===== src/rtl/soc_reset_ctrl.sv =====
// rtl/soc_reset_ctrl.sv - stretched SoC core reset with selectable sources
//
// Purpose : synchronizes the external reset pin, combines it with the SPI
//           reset request under p_sel_rst, and stretches the resulting
//           core reset by RST_CYCLES cycles after the request releases.
// Macro   : SOC_RST_CAUSE_EN - when defined, p_rst_cause records the
//           source of the last reset; otherwise it is tied to 00.
// Ports   : p_clk          system clock
//           p_reset        synchronous active-high reset (power-on source)
//           p_sel_rst      source select: 00 por, 01 ext, 10 spi, 11 all
//           p_ext_rst_n    external reset pin, asynchronous, active-low
//           p_spi_rst      SPI reset request, synchronous, active-high
//           p_core_reset   stretched core reset, active-high
//           p_rst_release  one-cycle pulse after p_core_reset falls
//           p_rst_cause    last reset cause: 00 por, 01 ext, 10 spi
module soc_reset_ctrl #(
    parameter int RST_CYCLES  = 16,
    parameter int SYNC_STAGES = 2
) (
    input  logic       p_clk,
    input  logic       p_reset,
    input  logic [1:0] p_sel_rst,
    input  logic       p_ext_rst_n,
    input  logic       p_spi_rst,
    output logic       p_core_reset,
    output logic       p_rst_release,
    output logic [1:0] p_rst_cause
);

    localparam int CW = $clog2(RST_CYCLES);

    typedef enum logic [1:0] {
        ST_RUN     = 2'd0,
        ST_ACTIVE  = 2'd1,
        ST_STRETCH = 2'd2
    } state_e;

    state_e                 state_q, state_d;
    logic [CW-1:0]          cnt_q, cnt_d;
    logic                   release_q, release_d;
    logic [SYNC_STAGES-1:0] sync_q;
    logic                   ext_req;
    logic                   ext_hit;
    logic                   spi_hit;
    logic                   req;

    // Reset fills the synchronizer with 1s so the pin reads as released.
    always_ff @(posedge p_clk) begin
        if (p_reset) begin
            sync_q <= '1;
        end else begin
            sync_q <= {sync_q[SYNC_STAGES-2:0], p_ext_rst_n};
        end
    end

    assign ext_req = ~sync_q[SYNC_STAGES-1];

    // Select bit 0 enables the external source, bit 1 the SPI source.
    assign ext_hit = p_sel_rst[0] & ext_req;
    assign spi_hit = p_sel_rst[1] & p_spi_rst;
    assign req     = ext_hit | spi_hit;

    always_comb begin
        state_d   = state_q;
        cnt_d     = cnt_q;
        release_d = 1'b0;
        unique case (state_q)
            ST_RUN: begin
                if (req) state_d = ST_ACTIVE;
            end
            ST_ACTIVE: begin
                if (!req) begin
                    state_d = ST_STRETCH;
                    cnt_d   = CW'(RST_CYCLES - 1);
                end
            end
            ST_STRETCH: begin
                if (req) begin
                    state_d = ST_ACTIVE;
                end else if (cnt_q == '0) begin
                    state_d   = ST_RUN;
                    release_d = 1'b1;
                end else begin
                    cnt_d = cnt_q - CW'(1);
                end
            end
            default: begin
                state_d = ST_ACTIVE;
            end
        endcase
    end

    always_ff @(posedge p_clk) begin
        if (p_reset) begin
            state_q   <= ST_ACTIVE;
            cnt_q     <= CW'(RST_CYCLES - 1);
            release_q <= 1'b0;
        end else begin
            state_q   <= state_d;
            cnt_q     <= cnt_d;
            release_q <= release_d;
        end
    end

    assign p_core_reset  = (state_q != ST_RUN);
    assign p_rst_release = release_q;

`ifdef SOC_RST_CAUSE_EN
    logic [1:0] cause_q, cause_d;

    // Cause is captured only when leaving RUN; external wins a tie.
    always_comb begin
        cause_d = cause_q;
        if (state_q == ST_RUN && req) begin
            cause_d = ext_hit ? 2'b01 : 2'b10;
        end
    end

    always_ff @(posedge p_clk) begin
        if (p_reset) begin
            cause_q <= 2'b00;
        end else begin
            cause_q <= cause_d;
        end
    end

    assign p_rst_cause = cause_q;
`else
    assign p_rst_cause = 2'b00;
`endif

endmodule


===== config.mk =====
export PLATFORM = asap7
export DESIGN_NAME = soc_reset_ctrl
export DESIGN_NICKNAME = d
export VERILOG_FILES = /design/src/rtl/soc_reset_ctrl.sv
export SDC_FILE = /design/constraint.sdc
export NUM_CORES = 1
export LEC_CHECK = 0
export BUFFER_PORTS_ARGS = -buffer_cell BUFx2_ASAP7_75t_R
export CAP_MARGIN = 20
export CORE_AREA = 1.2 1.2 5.3 5.5
export CORNER = TC
export DETAILED_ROUTE_END_ITERATION = 7
export DIE_AREA = 0 0 6.5 6.7
export PLACE_DENSITY = 0.63
export SYNTH_ARGS = -nofsm -noshare
export SYNTH_HDL_FRONTEND = slang
export SYNTH_SLANG_ARGS = --single-unit

===== constraint.sdc =====
# times in ps, capacitances in fF
create_clock -name p_clk -period 258 [get_ports p_clk]
set_input_delay 64.5 -clock p_clk [delete_from_list [all_inputs] [get_ports p_clk]]
set_output_delay 64.5 -clock p_clk [all_outputs]
set_load 1 [all_outputs]

# Yosys cells after proc, flatten, opt, wreduce, memory -nomap -nowiden
# Cells that the tools add are included.
[totals]
register_bits = 9
latch_bits = 0
ramBits = 0
romBits = 0
output_inout_bits = 4
memories = 0
[classes]
addsub = 1
n_mul = 0
div_mod_pow = 0
n_lt_le_gt_ge = 0
n_eq_ne = 7
shifts = 0
n_mux = 10
bitwise_logic = 5
n_reduce_logical = 7
[op_table]
columns = ["operator", "count"]
rows = [
  ["$mux W4", 3],
  ["$mux W2", 4],
  ["$ne A2 B2 Y1 const B", 4],
  ["$pmux W4 S2", 1],
  ["$pmux W2 S3", 1],
  ["$logic_not A4 Y1", 1],
  ["$reduce_and A4 Y1", 1],
  ["$reduce_bool A2 Y1", 2],
  ["$sub A4 B1 Y4 const B", 1],
  ["$ne A3 B3 Y1 const B", 1],
  ["$reduce_and A3 Y1", 1],
  ["$reduce_or A3 Y1", 1],
  ["$and A1 B1 Y1", 2],
  ["$eq A2 B1 Y1 const B", 1],
  ["$eq A2 B2 Y1 const B", 1],
  ["$logic_not A2 Y1", 1],
  ["$not A1 Y1", 2],
  ["$mux W1", 1],
  ["$or A1 B1 Y1", 1],
]

# Longest topological paths before layout
# Gate-level depths: netlist of run 1.
[logic_depth]
ltp_word = 5
mapped_depth = 5
depth_no_buf = 4

# Worst setup path after synthesis of run 1
# Ideal clock, no wire load.
[synth_path]
kind = "register -> register"
from = "reg cnt_q[0]"
to = "reg cnt_q[1]"
setup_ps = 17.1
t_arrival_ps = 195.7
t_required_ps = 240.9
slack_ps = 45.2
path_stages_with_launch = 5
n_path_buf = 0
synth_period_minus_slack_ps = 212.8
path_cell_list = "DFFHQNx1 > AND3x1 > AND3x1 > OA33x2 > AO21x2"
[synth_via]
elab_chain_cells = 4
word_cells_on_any_way = 7
classes_between = "add/sub (1); eq/ne (1); mux (3); reduce/logical (2)"
[synth_rtl]
columns = ["item", "line", "text"]
rows = [
  ["start: declaration", "39", "logic [CW-1:0] cnt_q, cnt_d;"],
  ["start signal: assignment", "96", "cnt_q <= CW'(RST_CYCLES - 1);"],
  ["start signal: assignment", "100", "cnt_q <= cnt_d;"],
  ["$sub A4 B1 Y4", "84", "cnt_d = cnt_q - CW'(1);"],
  ["$mux W4", "80", "end else if (cnt_q == '0) begin"],
  ["$mux W4", "78", "if (req) begin"],
  ["$pmux W4 S2", "67", "unique case (state_q)"],
]
# Several ways; a longest one is shown, not always the timed one. The select of a mux whose other input is x is not followed.
# A chain may end at the register's enable or synchronous reset.

# Worst setup path in the final report of run 1
[layout_path]
from = "reg state_q[0]"
to = "out p_core_reset"
[layout_via]
elab_chain_cells = 1
[layout_rtl]
columns = ["item", "line", "text"]
rows = [
  ["start: declaration", "38", "state_e state_q, state_d;"],
  ["start signal: assignment", "99", "state_q <= state_d;"],
  ["$reduce_bool A2 Y1", "105", "assign p_core_reset = (state_q != ST_RUN);"],
  ["end: declaration", "25", "output logic p_core_reset,"],
]
# No other way between the ends.

==> impl_table.tex, run 1 <==
\begin{tabular}{lr}
\hline
Metric & Value \\
\hline
\multicolumn{2}{l}{\textbf{Placement}} \\
\quad Placement-stage cell area & 7.611 um\^{}2 \\
\quad Port Buf Inserts & 7 \\
\quad HPWL after DPL & 75.20 um \\
\quad Global placer's final weighted congestion & 0.4711 \\
\quad Dpl ws & 27.87 ps \\
\multicolumn{2}{l}{\textbf{Die}} \\
\quad Starting Density & 38.93\% \\
\quad Die ar. & 43.55 um\^{}2 \\
\quad Row cnt & 15 \\
\quad Die outline width & $\sim$6.5 um \\
\quad Vert. Die Dim & between 6 and 7 um \\
\quad Ports & 10 \\
\quad CORE AREA & 16.40 um\^{}2 \\
\multicolumn{2}{l}{\textbf{Yosys}} \\
\quad Biggest area consumer among synthesized cells & DFFHQNx1 \\
\quad Number of cells produced by synthesis & 51 \\
\quad Area share of the largest cell type after synthesis & roughly 41\% \\
\quad \#FFs+latches synth & 9 \\
\quad Synthesized area & $\sim$6.4 um\^{}2 \\
\quad Yosys Warn Count & 1 \\
\quad Sequential fraction of the synthesis area & roughly 40\% \\
\quad Count of cell types in the netlist & 23 \\
\quad Largest cells by area after synthesis & DFFHQNx1, OR3x1, INVx1, AND3x1, OAI21x1 \\
\quad Mean cell area of the mapped netlist & 0.1252 um\^{}2 \\
\multicolumn{2}{l}{\textbf{STA}} \\
\quad Number of hold-slack violations in the final timing report & 0 \\
\quad Fraction of the cycle the final worst path needs & 92.14\% \\
\quad Time the final worst path needs with I/O delays and setup & 237.7 ps \\
\quad Actual slew at the worst max-slew pin & 64.85 ps \\
\quad Setup violations, final & 0 \\
\quad Crit path setup slack, layout & 20.29 ps \\
\quad Final worst clock skew & 2.199 ps \\
\quad FMAX & 4207 MHz \\
\quad Final count of pins violating max slew & 0 \\
\quad Post-Route Setup TNS & 0 ps \\
\quad Slew Limit Headroom & approximately four fifths \\
\quad Unrepaired setup endpoints after global routing & false \\
\multicolumn{2}{l}{\textbf{Global routing}} \\
\quad Largest net degree at the start of global routing & 8 \\
\quad Wire length of the first global-routing pass & 162 um \\
\quad Number of global-route vias before repair & 433 \\
\quad Sum of overflow across all layers after global routing & 0 \\
\quad GRT Overall Usage & 3.214\% \\
\multicolumn{2}{l}{\textbf{Clock network}} \\
\quad Clock latency of the later-clocked register in the worst-skew pair & 39 ps \\
\quad Hold bufs inserted after CTS & 0 \\
\quad CTS sink count & 9 \\
\quad Clock transition at the registers of the reported paths & 18 ps \\
\quad Level count of the clock H-tree & 1 \\
\quad Number of buffers added by the clock tree synthesis step & 3 \\
\quad Number of post-CTS setup repair buffers & 0 \\
\quad CTS tree & built \\
\quad CTS resizes & 0 \\
\quad Max Buffers Root-to-Sink & 2 \\
\quad Cell chosen for the clock root & BUFx2 \\
\multicolumn{2}{l}{\textbf{Final layout}} \\
\quad Diode count & 0 \\
\quad Footprint of the multi-input gates & between 3 and 4 um\^{}2 \\
\quad Combined flip-flop and latch cell area & around 2.6 um\^{}2 \\
\quad Proportion of layout cells with a drive suffix above 1 & 36.07\% \\
\quad Relative area change from synthesis to final layout & 23.75\% \\
\quad Nets & 68 \\
\quad Total non-filler cell area in the finished layout & $\sim$7.9 um\^{}2 \\
\quad Total of fill cells in the finished design & 83 \\
\quad Finished Core Util & between 40\% and 50\% \\
\multicolumn{2}{l}{\textbf{Route}} \\
\quad Iteration-0 DRC count of the detailed router & 11 \\
\quad M2 Wirelength & 35 um \\
\quad Total length of routed M4 wires & around 9 um \\
\quad Via-to-Cell Ratio & 4.736 \\
\quad DRC violation count after routing & 0 \\
\quad Routed length on M3 & 37 um \\
\quad Wirelength per Cell & a little over 1 um \\
\quad Wire length reported by the detailed router & about 94 um \\
\quad Count of TritonRoute iterations in the first routing pass & 2 \\
\quad Number of routed nets with antenna violations & 0 \\
\quad Via count & 431 \\
\multicolumn{2}{l}{\textbf{Power and ir drop}} \\
\quad Leakage & 0.006300 uW \\
\quad Final Power & 86.58 uW \\
\quad Power density normalized to cell area & 10960 mW/mm\^{}2 \\
\quad Peak supply drop & approximately 0.0023 V \\
\multicolumn{2}{l}{\textbf{Critical path}} \\
\quad Critical path endpoint category & output pin \\
\quad Data required time at the worst endpoint & 194 ps \\
\quad Critical path peak fanout & 7 \\
\quad Startpoint-to-endpoint class of the critical path & flip-flop to output pin \\
\quad CP startpoint kind & flip-flop \\
\quad Arrival time of the worst setup path & 173 ps \\
\multicolumn{2}{l}{\textbf{Run}} \\
\quad Number of maximum-capacitance constraint violations & 0 \\
\multicolumn{2}{l}{\textbf{Run status}} \\
\quad Run status & complete, no violations \\
\multicolumn{2}{l}{\textbf{Hold path}} \\
\quad Tightest Hold Check Type & flip-flop to flip-flop \\
\hline
\end{tabular}
## placed cells by master (no fill, tap or decap), drive strengths merged, types with 4 or more instances in the layout
cell | Yosys | layout
OR3 | 6 | 6
DFFHQN | 9 | 9
INV | 9 | 9
AND3 | 4 | 4
BUF | 3 | 12
## path summary, 6_finish.rpt
check	from	end	slack (ps)	depth (start not counted)
setup / recovery	state_q[0]$_SDFFE_PP1P_	p_core_reset	20	3
hold / removal	sync_q[0]$_SDFF_PP1_	sync_q[1]$_SDFF_PP1_	46	1
setup reg to reg	state_q[0]$_SDFFE_PP1P_	cnt_q[2]$_SDFFE_PP1P_	37	4
hold reg to reg	sync_q[0]$_SDFF_PP1_	sync_q[1]$_SDFF_PP1_	46	1
## power by group
part / leakage, uW / total [uW] / switching (uW) / internal, uW
Sequential: 0.00196 / 45.0 / 2.07 / 42.9
Combinational: 0.00406 / 11.7 / 6.22 / 5.49
Clock: 0.000273 / 29.9 / 14.2 / 15.7
## kinds of logic after synthesis
kind of cell | count (synthesis) | synth area share (%)
and+or+nand+nor | 18 | 26.48
buffers and inverters | 12 | 10.73
AOI/OAI and AO/OA | 11 | 21.00
DFF | 9 | 41.10
other | 1 | 0.6849
## sequential cells by signal, summed over array words and instances, names as in the netlist
name / count
p_rst_release: 1
cnt_q: 4
state_q: 2
sync_q: 2
## worst max-delay path, cell delays in order, from the launching register on
cell      delay, ps
DFFHQNx1         78
AND2x4           30
INVx1             7
BUFx2            18
## layer usage
metal  up-vias  global-route usage, %  share of wire (%)
M6           0                      0                  0
M7           -                      0                  0
M3          21                  4.878                 39
M5           0                  3.807                 13
M1         189                      -                  -
M2         212                  5.998                 37
M4           9                  1.649                9.6
## cells in the mapped netlist
master / count
TIELOx1: 1
OA21x2: 2
OR2x2: 1
DFFHQNx1: 9
AOI22x1: 1
OA33x2: 1
AO22x2: 1
OR3x2: 1
AO21x2: 1
OR4x1: 1
NAND2x1: 2
OR3x1: 5
AND2x4: 1
NOR2x1: 2
AND4x2: 1
AOI21x1: 1
AND3x1: 4
BUFx6f: 1
BUFx2: 2
INVx1: 9
OAI21x1: 2
AO221x2: 1
AO21x1: 1
## area by class of cell
class,instances,share of cell area [%]
tie,2,1.107
multi-input combinational,29,38.38
sequential,9,33.21
timing repair buffer,8,7.565
inverter,9,4.982
clock buffer,4,3.690
tap,30,11.07
## through the flow
stage	instances	hold slack [ps]
2_1_floorplan	52	45.68
6_report	91	46.03
5_1_grt	91	44.71
3_3_place_gp	87	46.08
4_1_cts	91	46.36
3_5_place_dp	87	46.50
Note: power is estimated with default switching activity, not from simulation.
==> run 2: changes to the inputs <==
clock period = 263 ps   (was 258 ps; I/O delays follow)
==> impl_table.tex, run 2 (synthesis results as in run 1) <==
\begin{tabular}{lr}
\hline
Metric & Value \\
\hline
\multicolumn{2}{l}{\textbf{Critical path}} \\
\quad CP startpoint kind & flip-flop \\
\quad Arrival time of the worst setup path & 173 ps \\
\quad Worst path depth & 3 \\
\quad Library cell contributing the largest single delay on the critical path & DFFHQNx1 \\
\quad FF-to-FF path depth & 4 \\
\quad Startpoint-to-endpoint class of the critical path & flip-flop to output pin \\
\quad Data required time at the worst endpoint & a little under 200 ps \\
\quad CP Cell Sequence & AND2x4, INVx1, BUFx2 \\
\quad Delay of the slowest cell on the worst path & 78 ps \\
\quad Family with the most delay on the worst path & flip-flops \\
\quad Critical path launch point & state\_q[0]\$\_SDFFE\_PP1P\_ \\
\quad Flop-to-flop setup slack & 41 ps \\
\quad Critical path peak fanout & 7 \\
\quad Worst Path Buf+Inv & 2 \\
\quad Critical path endpoint category & output pin \\
\quad Startpoint of the lowest-slack register-to-register path & state\_q[0]\$\_SDFFE\_PP1P\_ \\
\multicolumn{2}{l}{\textbf{Route}} \\
\quad Wirelength per Cell & approximately 1.1 um \\
\quad Wire length reported by the detailed router & 98 um \\
\quad Count of TritonRoute iterations in the first routing pass & 2 \\
\quad DRC violation count after routing & 0 \\
\quad Number of routed nets with antenna violations & 0 \\
\quad Via-to-Cell Ratio & 5.077 \\
\quad Iteration-0 DRC count of the detailed router & 2 \\
\quad Via count & 462 \\
\multicolumn{2}{l}{\textbf{Die}} \\
\quad Row cnt & 15 \\
\quad CORE AREA & 16.40 um\^{}2 \\
\quad Starting Density & 38.93\% \\
\quad Vert. Die Dim & 6.700 um \\
\quad Ports & 10 \\
\quad Die ar. & 43.55 um\^{}2 \\
\quad Die outline width & 6.500 um \\
\multicolumn{2}{l}{\textbf{STA}} \\
\quad Number of hold-slack violations in the final timing report & 0 \\
\quad Actual slew at the worst max-slew pin & 64.99 ps \\
\quad Unrepaired setup endpoints after global routing & false \\
\quad Crit path setup slack, layout & $\sim$24 ps \\
\quad Time the final worst path needs with I/O delays and setup & 239.0 ps \\
\quad Final count of pins violating max slew & 0 \\
\quad FMAX & 4184 MHz \\
\quad Slew Limit Headroom & $\sim$80\% \\
\quad Setup violations, final & 0 \\
\quad Final worst clock skew & approximately 2.5 ps \\
\quad Post-Route Setup TNS & 0 ps \\
\quad Fraction of the cycle the final worst path needs & roughly 91\% \\
\multicolumn{2}{l}{\textbf{Clock network}} \\
\quad Number of post-CTS setup repair buffers & 0 \\
\quad CTS tree & built \\
\quad Number of buffers added by the clock tree synthesis step & 3 \\
\quad CTS resizes & 0 \\
\quad Clock transition at the registers of the reported paths & 18 ps \\
\quad Hold bufs inserted after CTS & 0 \\
\quad CTS sink count & 9 \\
\quad Max Buffers Root-to-Sink & 2 \\
\quad Clock latency of the later-clocked register in the worst-skew pair & 39 ps \\
\quad Cell chosen for the clock root & BUFx2 \\
\quad Level count of the clock H-tree & 1 \\
\multicolumn{2}{l}{\textbf{Global routing}} \\
\quad Number of global-route vias before repair & approximately 440 \\
\quad Wire length of the first global-routing pass & between 150 and 200 um \\
\quad Largest net degree at the start of global routing & 8 \\
\quad GRT Overall Usage & 3.110\% \\
\quad Sum of overflow across all layers after global routing & 0 \\
\multicolumn{2}{l}{\textbf{Power and ir drop}} \\
\quad Peak supply drop & 0.002056 V \\
\quad Leakage & 0.006300 uW \\
\quad Power density normalized to cell area & 10740 mW/mm\^{}2 \\
\multicolumn{2}{l}{\textbf{Final layout}} \\
\quad Proportion of layout cells with a drive suffix above 1 & 36.07\% \\
\quad Relative area change from synthesis to final layout & 23.75\% \\
\quad Diode count & 0 \\
\quad Register name with the most flops & cnt\_q \\
\quad Final cell count without fillers & 91 \\
\quad Largest registers & cnt\_q: 4 flops, state\_q: 2 flops, sync\_q: 2 flops \\
\quad Finished Core Util & 48.18\% \\
\quad Most used cells in the layout excluding fill and tap cells & BUFx2, INVx1, DFFHQNx1 \\
\quad Most frequent standard cell in the layout excluding fill and tap cells & BUFx2 \\
\quad Nets & just under 70 \\
\quad Number of flip-flops under the largest register name & 4 \\
\multicolumn{2}{l}{\textbf{Placement}} \\
\quad Post-Place Cells & 87 \\
\quad Dpl ws & 30.26 ps \\
\quad Global placer's final weighted congestion & about 0.45 \\
\quad HPWL after DPL & 79.20 um \\
\quad Port Buf Inserts & 7 \\
\multicolumn{2}{l}{\textbf{Hold path}} \\
\quad Worst min-delay path startpoint & sync\_q[0]\$\_SDFF\_PP1\_ \\
\quad Tightest Hold Check Type & flip-flop to flip-flop \\
\quad Cell count of the worst hold path & 1 \\
\multicolumn{2}{l}{\textbf{Run}} \\
\quad Number of maximum-capacitance constraint violations & 0 \\
\multicolumn{2}{l}{\textbf{Run status}} \\
\quad Run status & complete, no violations \\
\hline
\end{tabular}
==> run 2: cell counts in the layout (fill, tap and decap cells not counted) <==
Identical to the previous run, type by type.
==> run 2: where the power goes <==
group	switching, uW	total (uW)	internal (uW)
clock network	13.8	29.2	15.4
registers	2.04	44.2	42.1
logic	6.16	11.5	5.38
total	22.0	84.9	62.9
==> run 2: final timing paths <==
| path | end |
|---|---|
| setup / recovery | p_core_reset |
| hold / removal | sync_q[1]$_SDFF_PP1_ |
| setup reg to reg | cnt_q[2]$_SDFFE_PP1P_ |
| hold reg to reg | sync_q[1]$_SDFF_PP1_ |
==> run 2: area by class of cell <==
cell class	instances	area, um^2
Clock buffer	4	0.2916
Fill cell	87	8.500
Inverter	9	0.3937
Multi-Input combinational cell	29	3.033
Sequential cell	9	2.624
Tap cell	30	0.8748
Tie cell	2	0.08748
Timing Repair Buffer	8	0.5978
==> run 2: layer usage <==
layer	part of all wire, %	up-vias	wire, um	global-route usage [%]
M1	-	189	-	-
M2	38	232	37	5.817
M3	40	32	39	4.954
M4	10	9	10	1.358
M5	12	0	12	3.601
M6	0	0	0	0
M7	0	-	0	0
==> run 2: per-stage QoR <==
| stage | power, uW | hold WS (ps) | instance area (um^2) |
|---|---|---|---|
| 2_1_floorplan | 55.05 | 45.68 | 6.430 |
| 3_3_place_gp | 57.00 | 46.33 | 7.611 |
| 3_5_place_dp | 57.02 | 46.12 | 7.611 |
| 4_1_cts | 85.39 | 45.99 | 7.902 |
| 5_1_grt | 87.85 | 46.49 | 7.902 |
| 6_report | 84.88 | 45.95 | 7.902 |
==> run 3: changes to the inputs <==
BUFFER_PORTS_ARGS = -buffer_cell BUFx3_ASAP7_75t_R   (was -buffer_cell BUFx2_ASAP7_75t_R)
CTS_BUF_LIST = BUFx2_ASAP7_75t_R   (was unset)
==> impl_table.tex, run 3 (synthesis results as in run 1) <==
\begin{tabular}{lr}
\hline
Metric & Value \\
\hline
\multicolumn{2}{l}{\textbf{Route}} \\
\quad Count of TritonRoute iterations in the first routing pass & 3 \\
\quad Via count & 447 \\
\quad Wire length reported by the detailed router & 99 um \\
\quad Iteration-0 DRC count of the detailed router & 3 \\
\quad Number of routed nets with antenna violations & 0 \\
\quad DRC violation count after routing & 0 \\
\quad Via-to-Cell Ratio & 4.912 \\
\quad Wirelength per Cell & 1.088 um \\
\multicolumn{2}{l}{\textbf{Power and ir drop}} \\
\quad Net load switching power & approximately 22 uW \\
\quad Power density normalized to cell area & 10720 mW/mm\^{}2 \\
\quad Leakage & 0.006582 uW \\
\quad Power Internal & about 63 uW \\
\quad Final Power & 85.78 uW \\
\quad Switching fraction of total power & 26.01\% \\
\quad Fraction of power consumed by the clock network & 34.3\% \\
\quad Sequential group share of total power & 51.4\% \\
\quad Combinational fraction of design power & 14.3\% \\
\quad Peak supply drop & 0.003628 V \\
\multicolumn{2}{l}{\textbf{STA}} \\
\quad Actual slew at the worst max-slew pin & 62.15 ps \\
\quad Post-Route Setup TNS & 0 ps \\
\quad FMAX & 4229 MHz \\
\quad Fraction of the cycle the final worst path needs & between 80\% and 90\% \\
\quad Number of hold-slack violations in the final timing report & 0 \\
\quad Final count of pins violating max slew & 0 \\
\quad Final worst clock skew & 2.105 ps \\
\quad Slew Limit Headroom & between 80\% and 90\% \\
\quad Unrepaired setup endpoints after global routing & false \\
\quad Time the final worst path needs with I/O delays and setup & 236.5 ps \\
\quad Setup violations, final & 0 \\
\multicolumn{2}{l}{\textbf{Global routing}} \\
\quad Largest net degree at the start of global routing & 8 \\
\quad Wire length of the first global-routing pass & between 150 and 200 um \\
\quad GRT Overall Usage & 3.161\% \\
\quad Sum of overflow across all layers after global routing & 0 \\
\quad Number of global-route vias before repair & 439 \\
\multicolumn{2}{l}{\textbf{Final layout}} \\
\quad Most used cells in the layout excluding fill and tap cells & INVx1, DFFHQNx1, BUFx3 \\
\quad Proportion of layout cells with a drive suffix above 1 & between 30\% and 40\% \\
\quad Diode count & 0 \\
\quad Number of flip-flops under the largest register name & 4 \\
\quad Relative area change from synthesis to final layout & 25.34\% \\
\quad Total of fill cells in the finished design & 82 \\
\quad Largest registers & cnt\_q: 4 flops, state\_q: 2 flops, sync\_q: 2 flops \\
\quad Nets & 68 \\
\quad Register name with the most flops & cnt\_q \\
\multicolumn{2}{l}{\textbf{Placement}} \\
\quad Global placer's final weighted congestion & around 0.45 \\
\quad HPWL after DPL & 79.20 um \\
\quad Port Buf Inserts & 7 \\
\multicolumn{2}{l}{\textbf{Critical path}} \\
\quad Library cell contributing the largest single delay on the critical path & DFFHQNx1 \\
\quad Startpoint of the lowest-slack register-to-register path & state\_q[0]\$\_SDFFE\_PP1P\_ \\
\quad Startpoint-to-endpoint class of the critical path & flip-flop to output pin \\
\quad CP startpoint kind & flip-flop \\
\quad Flop-to-flop setup slack & 43 ps \\
\quad FF-to-FF End & cnt\_q[2]\$\_SDFFE\_PP1P\_ \\
\quad Critical path endpoint category & output pin \\
\quad Arrival time of the worst setup path & 171 ps \\
\quad Data required time at the worst endpoint & $\sim$200 ps \\
\quad Critical path peak fanout & 7 \\
\quad FF-to-FF path depth & 4 \\
\quad CP Cell Sequence & AND2x4, INVx1, BUFx3 \\
\quad Delay of the slowest cell on the worst path & about 77 ps \\
\multicolumn{2}{l}{\textbf{Hold path}} \\
\quad Cell count of the worst hold path & 1 \\
\quad Worst min-delay path startpoint & sync\_q[0]\$\_SDFF\_PP1\_ \\
\quad Hold Crit Endpoint & sync\_q[1]\$\_SDFF\_PP1\_ \\
\quad Tightest Hold Check Type & flip-flop to flip-flop \\
\multicolumn{2}{l}{\textbf{Run status}} \\
\quad Run status & complete, no violations \\
\multicolumn{2}{l}{\textbf{Clock network}} \\
\quad CTS sink count & 9 \\
\quad Hold bufs inserted after CTS & 0 \\
\quad Level count of the clock H-tree & 1 \\
\quad Max Buffers Root-to-Sink & 2 \\
\quad Number of buffers added by the clock tree synthesis step & 3 \\
\quad Number of post-CTS setup repair buffers & 0 \\
\quad Clock latency of the later-clocked register in the worst-skew pair & 39 ps \\
\quad CTS tree & built \\
\quad Cell chosen for the clock root & BUFx2 \\
\quad Clock transition at the registers of the reported paths & 18 ps \\
\quad CTS resizes & 0 \\
\multicolumn{2}{l}{\textbf{Die}} \\
\quad Ports & 10 \\
\quad Row cnt & 15 \\
\quad Die ar. & $\sim$44 um\^{}2 \\
\quad CORE AREA & 16.40 um\^{}2 \\
\quad Starting Density & between 30\% and 40\% \\
\quad Vert. Die Dim & around 6.7 um \\
\quad Die outline width & 6.500 um \\
\multicolumn{2}{l}{\textbf{Run}} \\
\quad Number of maximum-capacitance constraint violations & 0 \\
\hline
\end{tabular}
run 3: worst max path at each step:
stage | start | to | slack (ps) | cells past startpoint
after global placement | p_sel_rst[0] | cnt_q[2]$_SDFFE_PP1P_ | 34 | 5
after CTS | state_q[0]$_SDFFE_PP1P_ | p_core_reset | 26 | 3
final | state_q[0]$_SDFFE_PP1P_ | p_core_reset | 27 | 3
after floorplan | cnt_q[0]$_SDFFE_PP1P_ | cnt_q[1]$_SDFFE_PP1P_ | 50 | 4
after global routing | state_q[0]$_SDFFE_PP1P_ | p_core_reset | 21 | 3
after detailed placement | p_sel_rst[0] | cnt_q[2]$_SDFFE_PP1P_ | 33 | 5
run 3: metrics by stage:
stage | hold WS (ps) | setup slack [ps] | cells | instance area [um^2] | util (%)
2_1_floorplan | 45.68 | 50.23 | 52 | 6.430 | -
3_3_place_gp | 46.18 | 33.86 | 87 | 7.713 | 47.02
3_5_place_dp | 46.12 | 32.85 | 87 | 7.713 | 47.02
4_1_cts | 46.00 | 25.80 | 91 | 8.004 | 48.80
5_1_grt | 45.36 | 21.07 | 91 | 8.004 | 48.80
6_report | 45.93 | 26.51 | 91 | 8.004 | 48.80
run 3: routing by layer:
| layer | track usage [%] | vias up | routed length (um) |
|---|---|---|---|
| M4 | 1.455 | 9 | 8 |
| M3 | 5.412 | 17 | 41 |
| M7 | 0 | - | 0 |
| M2 | 5.646 | 232 | 38 |
| M1 | - | 189 | - |
| M5 | 3.395 | 0 | 10 |
| M6 | 0 | 0 | 0 |
run 3: cell type report:
| class | instances | area [um^2] | area share, % |
|---|---|---|---|
| Tap cell | 30 | 0.8748 | 10.93 |
| Clock buffer | 4 | 0.2916 | 3.643 |
| Timing Repair Buffer | 8 | 0.6998 | 8.743 |
| Sequential cell | 9 | 2.624 | 32.79 |
| Multi-Input combinational cell | 29 | 3.033 | 37.89 |
| Tie cell | 2 | 0.08748 | 1.093 |
| Inverter | 9 | 0.3937 | 4.918 |
run 3: critical path: cells and delay by family (launching register included):
| family | cells | cell delay, ps |
|---|---|---|
| buf+inv | 2 | 24 |
| flops | 1 | 77 |
| simple gates | 1 | 30 |
run 3: power by group through the flow:
stage	logic [uW]	clock network [uW]	registers, uW
6_report	12.2	29.4	44.1
5_1_grt	12.9	31.3	44.2
3_5_place_dp	12.2	0	45.5
3_3_place_gp	12.1	0	45.5
4_1_cts	12.3	29.8	44.1
2_1_floorplan	10.3	0	44.7
